[src/rtl/spi_master_byte.sv]
// Byte-oriented SPI master: all four CPOL/CPHA modes, MSB first, DIV clk cycles per
// mclk half-period, and multi-byte bursts under one select via the HOLD state.
module spi_master_byte #(
    parameter int unsigned DIV = 4
) (
    input  logic       clk,
    input  logic       rst_n,
    input  logic       cpol,
    input  logic       cpha,
    input  logic       start,
    input  logic       last,
    input  logic [7:0] din,
    output logic [7:0] dout,
    output logic       done,
    output logic       busy,
    output logic       mselect,
    output logic       mclk,
    output logic       mosi,
    input  logic       miso
);

    localparam int unsigned CW = (DIV > 1) ? $clog2(DIV) : 1;
    localparam int unsigned EW = 5;

    typedef enum logic [2:0] {IDLE, SETUP, XFER, HOLD, GAP} state_t;

    state_t        state, state_next;
    logic [CW-1:0] cnt;
    logic [EW-1:0] ecnt;
    logic          cpol_r, cpha_r, last_r;
    logic [7:0]    tx, rx;
    logic          miso_q;

    logic accept, tick, edge_now, leading, samp_edge, shift_edge, cpha_eff;

    // ecnt counts issued mclk edges; 16 = last edge out, 17 = done cycle
    always_comb begin
        state_next = state;
        accept     = 1'b0;
        edge_now   = 1'b0;
        tick       = (cnt == CW'(DIV - 1));
        leading    = ~ecnt[0];
        cpha_eff   = (state == IDLE) ? cpha : cpha_r;
        case (state)
            IDLE, HOLD: begin
                if (start) begin
                    accept     = 1'b1;
                    state_next = SETUP;
                end
            end
            SETUP: begin
                edge_now = tick;
                if (tick) state_next = XFER;
            end
            XFER: begin
                edge_now = tick && (ecnt < EW'(16));
                if (ecnt == EW'(17)) state_next = last_r ? GAP : HOLD;
            end
            GAP: begin
                if (tick) state_next = IDLE;
            end
            default: state_next = IDLE;
        endcase
        samp_edge  = edge_now && (cpha_r ? ~leading : leading);
        shift_edge = edge_now && (cpha_r ? leading : (~leading && (ecnt != EW'(15))));
    end

    always_ff @(posedge clk) begin
        if (!rst_n) state <= IDLE;
        else        state <= state_next;
    end

    always_ff @(posedge clk) begin
        if (!rst_n) begin
            cnt     <= '0;
            ecnt    <= '0;
            cpol_r  <= 1'b0;
            cpha_r  <= 1'b0;
            last_r  <= 1'b0;
            tx      <= '0;
            rx      <= '0;
            miso_q  <= 1'b0;
            dout    <= '0;
            done    <= 1'b0;
            busy    <= 1'b0;
            mselect <= 1'b1;
            mclk    <= 1'b0;
            mosi    <= 1'b0;
        end else begin
            done   <= 1'b0;
            miso_q <= miso;
            busy   <= (state_next == SETUP) || (state_next == XFER) || (state_next == GAP);

            if (accept || (state_next != state))
                cnt <= '0;
            else if ((state != IDLE) && (state != HOLD))
                cnt <= tick ? '0 : cnt + CW'(1);

            if (accept) begin
                last_r  <= last;
                ecnt    <= '0;
                mselect <= 1'b0;
                if (state == IDLE) begin
                    cpol_r <= cpol;
                    cpha_r <= cpha;
                    mclk   <= cpol;
                end
                // cpha=0 must present bit7 before the first (sampling) edge
                if (!cpha_eff) begin
                    mosi <= din[7];
                    tx   <= {din[6:0], 1'b0};
                end else begin
                    tx   <= din;
                end
            end

            if (edge_now) begin
                mclk <= ~mclk;
                ecnt <= ecnt + EW'(1);
            end
            if (samp_edge) rx <= {rx[6:0], miso_q};
            if (shift_edge) begin
                mosi <= tx[7];
                tx   <= {tx[6:0], 1'b0};
            end

            if ((state == XFER) && (ecnt == EW'(16))) begin
                ecnt <= EW'(17);
                done <= 1'b1;
                dout <= rx;
            end
            if ((state == XFER) && (ecnt == EW'(17)) && last_r)
                mselect <= 1'b1;
        end
    end

endmodule

[config.mk]
export PLATFORM = asap7
export DESIGN_NAME = spi_master_byte
export DESIGN_NICKNAME = d
export VERILOG_FILES = /design/src/rtl/spi_master_byte.sv
export SDC_FILE = /design/constraint.sdc
export NUM_CORES = 1
export LEC_CHECK = 0
export ABC_AREA = 1
export CAP_MARGIN = 20
export CORE_ASPECT_RATIO = 0.9
export CORE_UTILIZATION = 30
export CORNER = BC
export DETAILED_ROUTE_END_ITERATION = 8
export DONT_BUFFER_PORTS = 1
export REMOVE_ABC_BUFFERS = 1
export SYNTH_ARGS = -nofsm -noshare
export SYNTH_HDL_FRONTEND = slang
export SYNTH_SLANG_ARGS = --single-unit
[constraint.sdc]
# times in ps, capacitances in fF
create_clock -name clk -period 205 [get_ports clk]
set_input_delay 20.5 -clock clk [delete_from_list [all_inputs] [get_ports clk]]
set_output_delay 20.5 -clock clk [all_outputs]
set_load 10 [all_outputs]
Yosys cells after proc, flatten, opt, wreduce, memory -nomap -nowiden. Index checks and enable logic that the tools add are counted.

Register bits: 42. Input port bits: 15. Logic and storage cells: 86.

Add/sub/neg operators: 2. $lt $le $gt $ge: 1. Equality and inequality tests: 14. Muxes and demuxes: 26. Bitwise gates (word level): 3. Reduce and logical (&&, ||, !) cells: 24.

Operators by type and width (count): $mux 8 (3); $mux 3 (5); $mux 5 (3); $mux 1 (12); $pmux 3 s4 (1); $eq 5x5->1 const B (2); $reduce_or 2->1 (5); $eq 3x2->1 const B (3); $logic_and 1x1->1 (8); $eq 3x1->1 const B (2); $eq 3x3->1 const B (2); $reduce_bool 2->1 (3); $reduce_bool 3->1 (2); $add 5x1->5 const B (1); $lt 5x5->1 const B (1); $ne 5x4->1 const B (1); $reduce_and 2->1 (2); $logic_not 3->1 (1); $logic_or 1x1->1 (3); $ne 3x2->1 const B (1); $ne 3x3->1 (1); $not 1->1 (3); $add 2x1->2 const B (1); $eq 2x2->1 const B (1); 3 further kinds (3).

Logic depth before layout (Yosys ltp). Gate-level depths: netlist (run 1).

Word-level depth: 6. Mapped depth: 10. Gate-level depth less buffers: 9.

Least setup slack after synthesis (run 1). OpenSTA, ideal clock, no wires.

Kind: register to register. Start: register state[0]. End: register cpha_r. Arrival time: 173.9 ps. Setup slack: 16.0 ps. Stages on the path, launching flop included: 9. Buffers on the path: 2. Cell sequence: DFFHQNx1 > BUFx6f > AND2x4 > OAI21x1 > NOR2x2 > INVx4 > BUFx6f > AO21x1 > AND2x2.

Cells in the longest elaborated chain, start to end: 3. Elaborated cells on any way between the ends: 5. Those cells by class: eq/ne: 1; mux: 2; reduce/logical: 2.

RTL lines: start, declared (RTL line 27) `state_t state, state_next;`; start signal, assigned (RTL line 70) `else state <= state_next;`; $eq 3x2->1 / $logic_not 3->1 (equally long branches) (RTL line 44, 103); $reduce_or 2->1 (RTL line 44) `case (state)`; $mux 1 (RTL line 44); end signal, assigned (RTL line 105) `cpha_r <= cpha;`; end, declared (RTL line 30) `logic cpol_r, cpha_r, last_r;`.

Parallel ways exist; a longest one is shown, timed or not. A chain may end at the register's enable or synchronous reset.

Worst setup path in the final report (run 1). Same ends and word-level chain as after synthesis.

==> reports/results.txt, run 1 <==
Status: finished clean
Worst EP required: 246 ps
Initial Utilization: 30.6%
Fin worst setup slack: 9.89 ps
Post-route minimum period: 195 ps
Number of I/O pins: 28
Cells after Synth: 288
Synthesis-to-layout area growth: 14.7%
M2 Wirelength: 277 um
Worst reg-to-reg setup slack: 10 ps
Largest net degree at the start of global routing: 17
Synth unique cells: 28
Gp weighted congestion: 0.525
Input/output buffers: 0
Layout Skew: 2.36 ps
Slowest cell on the critical path: DFFHQNx1
Diode count: 0
Worst VDD drop: 3.77 mV
Netlist Area Pre-Place: 36.3 um2
Crit-path max FO: 16
Nets: 334
H-tree levels: 2
Cells after DPL: 366
RSZ-0062 raised after global routing: no
Antenna Violating Nets Remaining: 0
Sink Count: 42
Num CTS Buffers: 5
Final-report hold violation count: 0
Layout Utilization: 35.1%
DIE AREA: 169 um2
Routed via count: 2292
Synth Area per Inst: 0.126 um2
Period utilisation layout: 95.2%
Clock Tree Buf Depth: 2
Post-Layout Cell Count: 396
CP endpoint kind: flop
Crit-path cells: BUFx6f -> AND2x4 -> OAI21x1 -> NOR2x2 -> INVx5 -> NOR2x1 -> AO21x1 -> AND2x2
Worst slew pin tran: 74.1 ps
Number of global-route vias before repair: 2177
DP HPWL: 481 um
CTS tree: built
Drt via density: 5.79
CTS root buf: BUFx4
M3 wire len: 264 um
Post-route DRC: 0
DIE WIDTH: 13.6 um
Synthesized flop and latch total: 42
Pleak: 0.0254 uW
Core footprint: 119 um2
Hold/Removal Path Class: primary input to flop
Final setup violation count: 0
Routed length per instance: 1.53 um
Slew Viols, Final: 0
Crit path DAT: 237 ps
Post-Place Worst Slack: 3.04 ps
Routed WL: 604 um
TritonRoute pass-1 iters: 3
Worst skew pair latency: 43 ps
M4 Routed Length: 49 um
Sequential area share after synthesis: 33.7%
Starting DRC count in detailed routing: 27
Rel. slew slack: 76.9%
Slowest Stage Delay on Critical Path: 40 ps
Power per cell area: 16400 mW/mm2
Max Freq: 5130 MHz
Total power: 684 uW
Share of layout cells above drive strength 1: 26.9%
Max cap viols: 0
GRT Residual Overflow: 0
CP startpoint kind: flop
First-pass GRT wire length: 1.02 mm
Rows: 38
WS Path Type: flop to flop
Total GRT Usage: 4.78%
Die Span Y: 12.4 um
Yosys warning total: 1
Clk slew on worst S/H paths: 19 ps
## critical path, delay by kind of cell (launching register included)
family | cells | cell delay, ps
simple gates | 4 | 71
compound gates | 2 | 38
buf+inv | 2 | 39
flops | 1 | 40
## per-stage QoR
step | hold slack [ps] | setup TNS [ps] | area (um2)
4_1_cts | 0.256 | 0 | 41.2
5_1_grt | 0.355 | 0 | 41.6
3_3_place_gp | 22.9 | 0 | 38.6
3_5_place_dp | 22.9 | 0 | 38.6
6_report | 2.17 | 0 | 41.6
2_1_floorplan | 20.7 | -250 | 35.1
## state kept, by name, indices dropped and copies added (netlist names)
| signal | flops |
|---|---|
| cpha_r | 1 |
| state | 3 |
| done | 1 |
| cnt | 2 |
| mselect | 1 |
| mosi | 1 |
| miso_q | 1 |
| tx | 8 |
| dout | 8 |
| busy | 1 |
| rx | 8 |
| mclk | 1 |
| last_r | 1 |
| ecnt | 5 |
## routing by layer
| metal | vias up | global-route usage (%) | share of wire (%) |
|---|---|---|---|
| M2 | 1216 | 11.8 | 46 |
| M1 | 986 | - | - |
| M7 | - | 0 | 0 |
| M3 | 74 | 8.46 | 44 |
| M4 | 16 | 2.16 | 8.1 |
| M6 | 0 | 0 | 0 |
| M5 | 0 | 1.14 | 2.2 |
## synth_stat cells (all sizes together)
library cell	n	share of area, %
INV	53	6.6
DFFHQN	42	34
AOI21	38	12
NOR2	27	7.8
NAND2	26	6.6
OAI21	24	7.7
OA21	16	4.5
BUF	11	3.2
AND3	9	2.2
AND2	8	2.1
AO22	8	2.9
NAND3	8	3.5
NOR3	7	3.5
AO21	6	1.4
XOR2	2	0.88
AOI211	1	0.48
OR2	1	0.24
XNOR2	1	0.44
## area by class of cell
class                           instances  area, um2
Multi-Input combinational cell        182       20.5
Timing Repair Buffer                   35       2.96
Sequential cell                        42       12.3
Tap cell                               76       2.22
Clock buffer                            7      0.977
Inverter                               53       2.42
Clock inverter                          1      0.321
Fill cell                             562       76.9
## placed cells by master (no fill, tap or decap), drive strengths merged, types with 2 or more instances in the layout
cell and n:
NAND3 8, AO21 6, DFFHQN 42, XOR2 2, AOI21 38, OAI21 24
OA21 16, AND3 9, NOR2 27, AND2 8, AO22 8, INV 53
BUF 42, NOR3 7, NAND2 26
## path summary, 6_finish.rpt
check / to / from / cells after the start
setup reg to reg: cpha_r$_SDFFE_PN0P_ / state[0]$_SDFF_PN0_ / 8
hold / removal: last_r$_SDFFE_PN0P_ / last / 3
setup / recovery: cpha_r$_SDFFE_PN0P_ / state[0]$_SDFF_PN0_ / 8
hold reg to reg: rx[0]$_SDFFE_PN0P_ / miso_q$_SDFF_PN0_ / 2
## repair_timing
| item | in CTS | in global routing |
|---|---|---|
| hold buffers | 18 | 1 |
| endpoints found under the hold margin | 21 | 1 |
| setup buffers | 0 | 3 |
| endpoints found under the setup margin | 0 | 14 |
| gates resized for setup | 0 | 2 |
## where the power goes
part | internal (uW) | switching, uW
combinational | 42.0 | 76.5
clock | 129 | 113
sequential | 319 | 4.44
total | 490 | 194
## cell families (layout without fill, tap and decap cells)
family                 count (synthesis)  count (layout)  share of synthesized area, %
AND/OR/NAND/NOR                       86              86                          25.9
flip-flops                            42              42                          33.7
buffers and inverters                 64              96                          9.80
XOR/XNOR                               3               3                          1.33
AO/OA/AOI/OAI                         93              93                          29.2
Note: power is estimated with default switching activity, not from simulation.
==> run 2, diff against run 1 <==
--- a/config.mk
+++ b/config.mk
@@ -8,10 +8,11 @@
 export ABC_AREA = 1
 export CAP_MARGIN = 20
 export CORE_ASPECT_RATIO = 0.9
-export CORE_UTILIZATION = 30
+export CORE_UTILIZATION = 60
 export CORNER = BC
 export DETAILED_ROUTE_END_ITERATION = 8
 export DONT_BUFFER_PORTS = 1
+export PLACE_DENSITY = 0.78
 export REMOVE_ABC_BUFFERS = 1
 export SYNTH_ARGS = -nofsm -noshare
 export SYNTH_HDL_FRONTEND = slang
==> constraint.sdc (replaced) <==
# times in ps, capacitances in fF
create_clock -name clk -period 210 [get_ports clk]
set_input_delay 21 -clock clk [delete_from_list [all_inputs] [get_ports clk]]
set_output_delay 21 -clock clk [all_outputs]
set_load 10 [all_outputs]
==> reports/results.txt, run 2 (synthesized netlist as in run 1, its figures left out) <==
Routed WL: 584 um (was 604 um)
Failing checks: hold timing
Post-Layout Cell Count: 374 (was 396)
Commonest cells after routing, fill and taps aside: INVx1 (50), DFFHQNx1 (40), AOI21x1 (38) (was INVx1 (50), DFFHQNx1 (41), AOI21x1 (38))
Slew Viols, Final: 0 (unchanged)
Starting DRC count in detailed routing: 24 (was 27)
Pleak: 0.0249 uW (was 0.0254 uW)
Post-route DRC: 0 (unchanged)
CP endpoint kind: flop (unchanged)
Cells after DPL: 345 (was 366)
Largest net degree at the start of global routing: 17 (unchanged)
Drt via density: 6.31 (was 5.79)
Hold/Removal Path Class: primary input to flop (unchanged)
Worst skew pair latency: 43 ps (about the same)
Max cap viols: 0 (unchanged)
Layout Utilization: 68.3% (was 35.1%)
TritonRoute pass-1 iters: 3 (unchanged)
Storage element area: 12.3 um2 (about the same)
RSZ-0062 raised after global routing: no (unchanged)
DIE AREA: 95.6 um2 (was 169 um2)
Final-report hold violation count: 1 (was 0)
Most common cell after layout, fill and taps aside: INVx1 (unchanged)
Final setup violation count: 0 (unchanged)
Min-Delay Path Depth: 3 (unchanged)
CTS tree: built (unchanged)
H-tree levels: 2 (unchanged)
DIE WIDTH: 10.2 um (was 13.6 um)
Routed length per instance: 1.56 um (was 1.53 um)
Antenna Violating Nets Remaining: 0 (unchanged)
Initial Utilization: 61.1% (was 30.6%)
# fillers: 321 (was 562)
Die Span Y: 9.38 um (was 12.4 um)
Crit path DAT: 238 ps (was 237 ps)
Post-CTS Setup Inserts: 0 (unchanged)
WS Path Type: flop to flop (unchanged)
Worst EP required: 245 ps (was 246 ps)
Number of I/O pins: 28 (unchanged)
Nets: 334 (unchanged)
Input/output buffers: 0 (unchanged)
Rel. slew slack: 76.7% (was 76.9%)
Crit-path max FO: 8 (was 16)
Status: finished with violations (was finished clean)
Post-route minimum period: 203 ps (was 195 ps)
GRT Residual Overflow: 0 (unchanged)
Num CTS Buffers: 5 (unchanged)
DP HPWL: 449 um (was 481 um)
Multi-input logic area: 20.6 um2 (was 20.5 um2)
Worst hold margin: -0.530 ps (was 2.17 ps)
Period utilisation layout: 96.5% (was 95.2%)
Clock Tree Buf Depth: 2 (unchanged)
First-pass GRT wire length: 991 um (was 1.02 mm)
Number of global-route vias before repair: 2346 (was 2177)
Total GRT Usage: 8.13% (was 4.78%)
Core footprint: 59.4 um2 (was 119 um2)
Share of layout cells above drive strength 1: 27.5% (was 26.9%)
Gp weighted congestion: 0.555 (was 0.525)
Layout Skew: 4.33 ps (was 2.36 ps)
CTS root buf: BUFx2 (was BUFx4)
Power per cell area: 14900 mW/mm2 (was 16400 mW/mm2)
Clk slew on worst S/H paths: 35 ps (was 19 ps)
Diode count: 0 (unchanged)
Rows: 27 (was 38)
Routed via count: 2360 (was 2292)
Max Freq: 4930 MHz (was 5130 MHz)
Worst slew pin tran: 74.4 ps (was 74.1 ps)
CP startpoint kind: flop (unchanged)
Sink Count: 42 (unchanged)
Synthesis-to-layout area growth: 11.9% (was 14.7%)
Biggest regs: dout: 8 flops, rx: 8 flops, tx: 8 flops (unchanged)
Worst VDD drop: 3.74 mV (was 3.77 mV)
FF-to-FF path depth: 8 (unchanged)
run 2: cell count changes in the layout (fill, tap and decap cells not counted):
cell / before / now
INVx4: 0 / 1
BUFx4: 5 / 0
INVx5: 1 / 0
DFFHQNx2: 1 / 2
BUFx6f: 3 / 1
INVx6: 0 / 2
DFFHQNx1: 41 / 40
NOR3x2: 1 / 2
BUFx12: 2 / 0
BUFx2: 19 / 26
NOR3x1: 6 / 5
run 2: timing repair:
action | in CTS | in global routing
hold endpoints to repair | 24 | 0
setup endpoints to repair | 0 | 7
hold buffers | 21 | 0
resized for setup | 0 | 3
run 2: per-stage QoR:
step / setup TNS [ps] / area [um2] / hold WS (ps) / setup slack (ps) / total power [uW]
after global placement: 0 / 38.0 / 22.0 / 12.4 / 429
final: 0 / 40.6 / -0.530 / 7.33 / 605
after detailed placement: 0 / 38.0 / 22.3 / 11.1 / 430
after floorplan: -159 / 35.1 / 21.2 / -16.9 / 418
after global routing: 0 / 40.6 / 0.526 / 2.05 / 619
after CTS: 0 / 40.4 / 0.192 / 3.64 / 605
run 2: routing by layer:
metal  wire [um]  track usage, %  up-vias
M6             0               0        0
M1             -               -      985
M7             0               0        -
M5            14            2.19        0
M4            44            2.72       22
M3           281            15.9       86
M2           244            18.8     1267
run 2: critical path: stages, from the launching register on:
cell and delay, ps:
DFFHQNx1 59, BUFx3 25, NAND2x1 18, NOR2x2 16, NOR2x2 10, BUFx3 20
AND3x1 19, OA21x2 16, BUFx2 12
run 2: final cells by class:
type	instances	share of cell area, %
Multi-Input combinational cell	182	50.8
Inverter	53	5.92
Timing Repair Buffer	35	6.93
Clock buffer	5	0.898
Tap cell	54	3.88
Sequential cell	42	30.2
Clock inverter	3	1.36
run 2: path summary, 6_finish.rpt:
kind	startpoint	to	slack (ps)
hold reg to reg	tx[6]$_SDFFE_PN0P_	tx[7]$_SDFFE_PN0P_	46
hold / removal	cpol	mclk$_SDFFE_PN0P_	-0.5
setup reg to reg	state[1]$_SDFF_PN0_	ecnt[4]$_SDFFE_PN0P_	7
setup / recovery	state[1]$_SDFF_PN0_	ecnt[4]$_SDFFE_PN0P_	7
run 2: where the power goes:
part           leakage [uW]  total [uW]  internal (uW)  switching (uW)
combinational        0.0174         115           40.6            74.1
clock              0.000507         173           48.1             125
sequential          0.00695         318            312            5.73
total                0.0249         605            401             204
==> run 3, diff against run 2 <==
--- a/config.mk
+++ b/config.mk
@@ -5,7 +5,6 @@
 export SDC_FILE = /design/constraint.sdc
 export NUM_CORES = 1
 export LEC_CHECK = 0
-export ABC_AREA = 1
 export CAP_MARGIN = 20
 export CORE_ASPECT_RATIO = 0.9
 export CORE_UTILIZATION = 60
==> reports/results.txt, run 3 <==
Layout Skew: 3.18 ps (was 4.33 ps)
Most numerous cell in the Yosys netlist: DFFHQNx1 (was INVx1)
Setup_tns: 0 ps (unchanged)
Routed WL: 502 um (was 584 um)
Top FF cell, synth: DFFHQNx1 (unchanged)
# resized after CTS: 0 (unchanged)
Commonest cells after routing, fill and taps aside: DFFHQNx1 (42), INVx1 (33), AND2x2 (28) (was INVx1 (50), DFFHQNx1 (40), AOI21x1 (38))
WP depth: 7 (was 8)
Pleak: 0.0241 uW (was 0.0249 uW)
Pint: 407 uW (was 401 uW)
Crit-path cells: INVx3 -> AND2x2 -> OA211x2 -> BUFx6f -> AND2x4 -> NAND2x1 -> OA211x2 (was BUFx3 -> NAND2x1 -> NOR2x2 -> NOR2x2 -> BUFx3 -> AND3x1 -> OA21x2 -> BUFx2)
Routed via count: 2136 (was 2360)
Final-report hold violation count: 0 (was 1)
Rows: 25 (was 27)
Yosys warning total: 1 (unchanged)
Seq pwr share: 56.8% (was 52.5%)
Slew Viols, Final: 0 (unchanged)
CTS tree: built (unchanged)
Top cells by area, synth: DFFHQNx1 (38%), OA211x2 (8.6%), AND2x2 (7.5%) (was DFFHQNx1 (34%), AOI21x1 (12%), OAI21x1 (7.7%))
Drt via density: 6.70 (was 6.31)
Number of I/O pins: 28 (unchanged)
Total GRT Usage: 7.28% (was 8.13%)
Die Span Y: 8.98 um (was 9.38 um)
TritonRoute pass-1 iters: 3 (unchanged)
Reported net switching power: 152 uW (was 204 uW)
Status: finished clean (was finished with violations)
Biggest regs: dout: 8 flops, rx: 8 flops, tx: 8 flops (unchanged)
CTS root buf: BUFx2 (unchanged)
GRT Residual Overflow: 0 (unchanged)
Diode count: 0 (unchanged)
Slowest cell on the critical path: DFFHQNx1 (unchanged)
Core footprint: 52.1 um2 (was 59.4 um2)
Synth cell count leaders: DFFHQNx1 (42), INVx1 (33), AND2x2 (28) (was INVx1 (50), DFFHQNx1 (42), AOI21x1 (38))
Max cap viols: 0 (unchanged)
Synth unique cells: 33 (was 28)
Most common cell after layout, fill and taps aside: DFFHQNx1 (was INVx1)
WS Path Type: flop to flop (unchanged)
Worst slew pin tran: 91.3 ps (was 74.4 ps)
Power share of the clock group: 28.3% (was 28.5%)
Critical R2R Launch: state[0]$_SDFF_PN0_ (was state[1]$_SDFF_PN0_)
Num CTS Buffers: 5 (unchanged)
Sw Ratio: 27.2% (was 33.8%)
Final setup violation count: 0 (unchanged)
Period utilisation layout: 94.9% (was 96.5%)
Routed length per instance: 1.57 um (was 1.56 um)
Min-Delay Path Depth: 3 (unchanged)
Starting DRC count in detailed routing: 34 (was 24)
Clk slew on worst S/H paths: 29 ps (was 35 ps)
Largest net degree at the start of global routing: 41 (was 17)
Cells after DPL: 302 (was 345)
CP top delay family: flip-flops (was simple AND/OR/NAND/NOR gates)
Max Freq: 5020 MHz (was 4930 MHz)
DP HPWL: 366 um (was 449 um)
Worst skew pair latency: 40 ps (was 43 ps)
RSZ-0062 raised after global routing: no (unchanged)
CP startpoint kind: flop (unchanged)
Yosys top cell by area: DFFHQNx1 (unchanged)
Sequential area share after synthesis: 37.7% (was 33.7%)
Clock Tree Buf Depth: 2 (unchanged)
Worst VDD drop: 3.52 mV (was 3.74 mV)
Synth Area per Inst: 0.127 um2 (was 0.126 um2)
Number of global-route vias before repair: 1937 (was 2346)
Rel. slew slack: 71.5% (was 76.7%)
CP endpoint kind: flop (unchanged)
DIE AREA: 87.5 um2 (was 95.6 um2)
Slowest Stage Delay on Critical Path: 56 ps (was 59 ps)
FF-to-FF path depth: 7 (was 8)
Crit-path max FO: 16 (was 8)
Synthesis-to-layout area growth: 6.78% (was 11.9%)
Post-route minimum period: 199 ps (was 203 ps)
Hold/Removal Path Class: primary input to flop (unchanged)
Beginning of the worst hold path: din[7] (was cpol)
Sum of buffers and inverters on the critical path: 2 (was 3)
Sink Count: 42 (unchanged)
Post-synthesis async set-or-reset flop share: 0% (unchanged)
Post-Place Worst Slack: 11.3 ps (was 11.1 ps)
Worst Setup SP: state[0]$_SDFF_PN0_ (was state[1]$_SDFF_PN0_)
Synthesized flop and latch total: 42 (unchanged)
Layout Utilization: 66.5% (was 68.3%)
Gp weighted congestion: 0.529 (was 0.555)
Input/output buffers: 0 (unchanged)
Post-Layout Cell Count: 319 (was 374)
Cells after Synth: 255 (was 288)
DIE WIDTH: 9.75 um (was 10.2 um)
Crit path DAT: 232 ps (was 238 ps)
Nets: 283 (was 334)
Fin worst setup slack: 10.7 ps (was 7.33 ps)
Antenna Violating Nets Remaining: 0 (unchanged)
H-tree levels: 2 (unchanged)
First-pass GRT wire length: 828 um (was 991 um)
Initial Utilization: 62.3% (was 61.1%)
Worst EP required: 242 ps (was 245 ps)
Synth top area share: 37.7% (was 33.7%)
Share of layout cells above drive strength 1: 42.0% (was 27.5%)
Netlist Area Pre-Place: 32.5 um2 (was 36.3 um2)
Power per cell area: 16100 mW/mm2 (was 14900 mW/mm2)
Post-route DRC: 0 (unchanged)
Logic pwr share: 14.9% (was 19.0%)
CP dominant cell by count: OA211x2
-- run 3: changes by cell type after synthesis, sizes merged, moves of 6 or more --
cell,delta
INV,-18
OAI21,-23
NAND2,-11
AOI21,-34
OA211,+24
NOR2,-20
OAI22,+7
NOR3,-7
AO21,+15
AND2,+21
NAND3,-6
AO22,-8
BUF,+7
-- run 3: cell families after synthesis --
kind of cell / synth area share [%]
compound gates: 27.1
buf+inv: 11.0
flops: 37.7
simple gates: 21.7
xor+xnor: 2.47
-- run 3: per-layer routing --
| metal | part of all wire [%] | global-route usage, % | vias up | wire [um] |
|---|---|---|---|---|
| M7 | 0 | 0 | - | 0 |
| M4 | 9.0 | 3.02 | 22 | 45 |
| M5 | 4.2 | 2.77 | 0 | 21 |
| M2 | 40 | 16.1 | 1130 | 199 |
| M1 | - | - | 886 | - |
| M3 | 47 | 13.7 | 98 | 236 |
| M6 | 0 | 0 | 0 | 0 |
-- run 3: layout make-up --
type                    count  area (um2)
flip-flops and latches     42        12.2
multi-input cells         160        16.7
well taps                  50        1.46
clock buffers               7       0.554
repair buffers             24        2.03
fillers                   286        17.5
clock inverters             1       0.117
inverters                  35        1.60
-- run 3: final timing paths --
kind | to | slack, ps
min | mosi$_SDFFE_PN0P_ | 3
min reg2reg | mclk$_SDFFE_PN0P_ | 43
max | rx[1]$_SDFFE_PN0P_ | 11
max reg2reg | rx[1]$_SDFFE_PN0P_ | 11
-- run 3: timing repair --
action / CTS / global route
setup buffers: 0 / 0
hold buffers: 8 / 1
hold endpoints to repair: 40 / 1
-- run 3: tightest hold or removal path: stages --
cell and delay [ps]:
BUFx2 10, AND3x1 10, OA21x2 16
-- run 3: power groups by stage --
stage	combinational, uW	clock, uW	sequential [uW]
floorplan	66.5	0	330
global placement	75.3	0	330
detailed placement	75.6	0	330
CTS	83.1	160	318
global route	86.7	169	319
finish	83.1	159	318
-- run 3: metrics by stage --
step	power (uW)	cell area, um2	hold WS [ps]
final	560	34.7	2.94
after global routing	575	34.7	0.465
after CTS	562	34.6	0.224
after detailed placement	405	33.3	23.3
after global placement	405	33.3	23.2
after floorplan	396	30.5	21.0
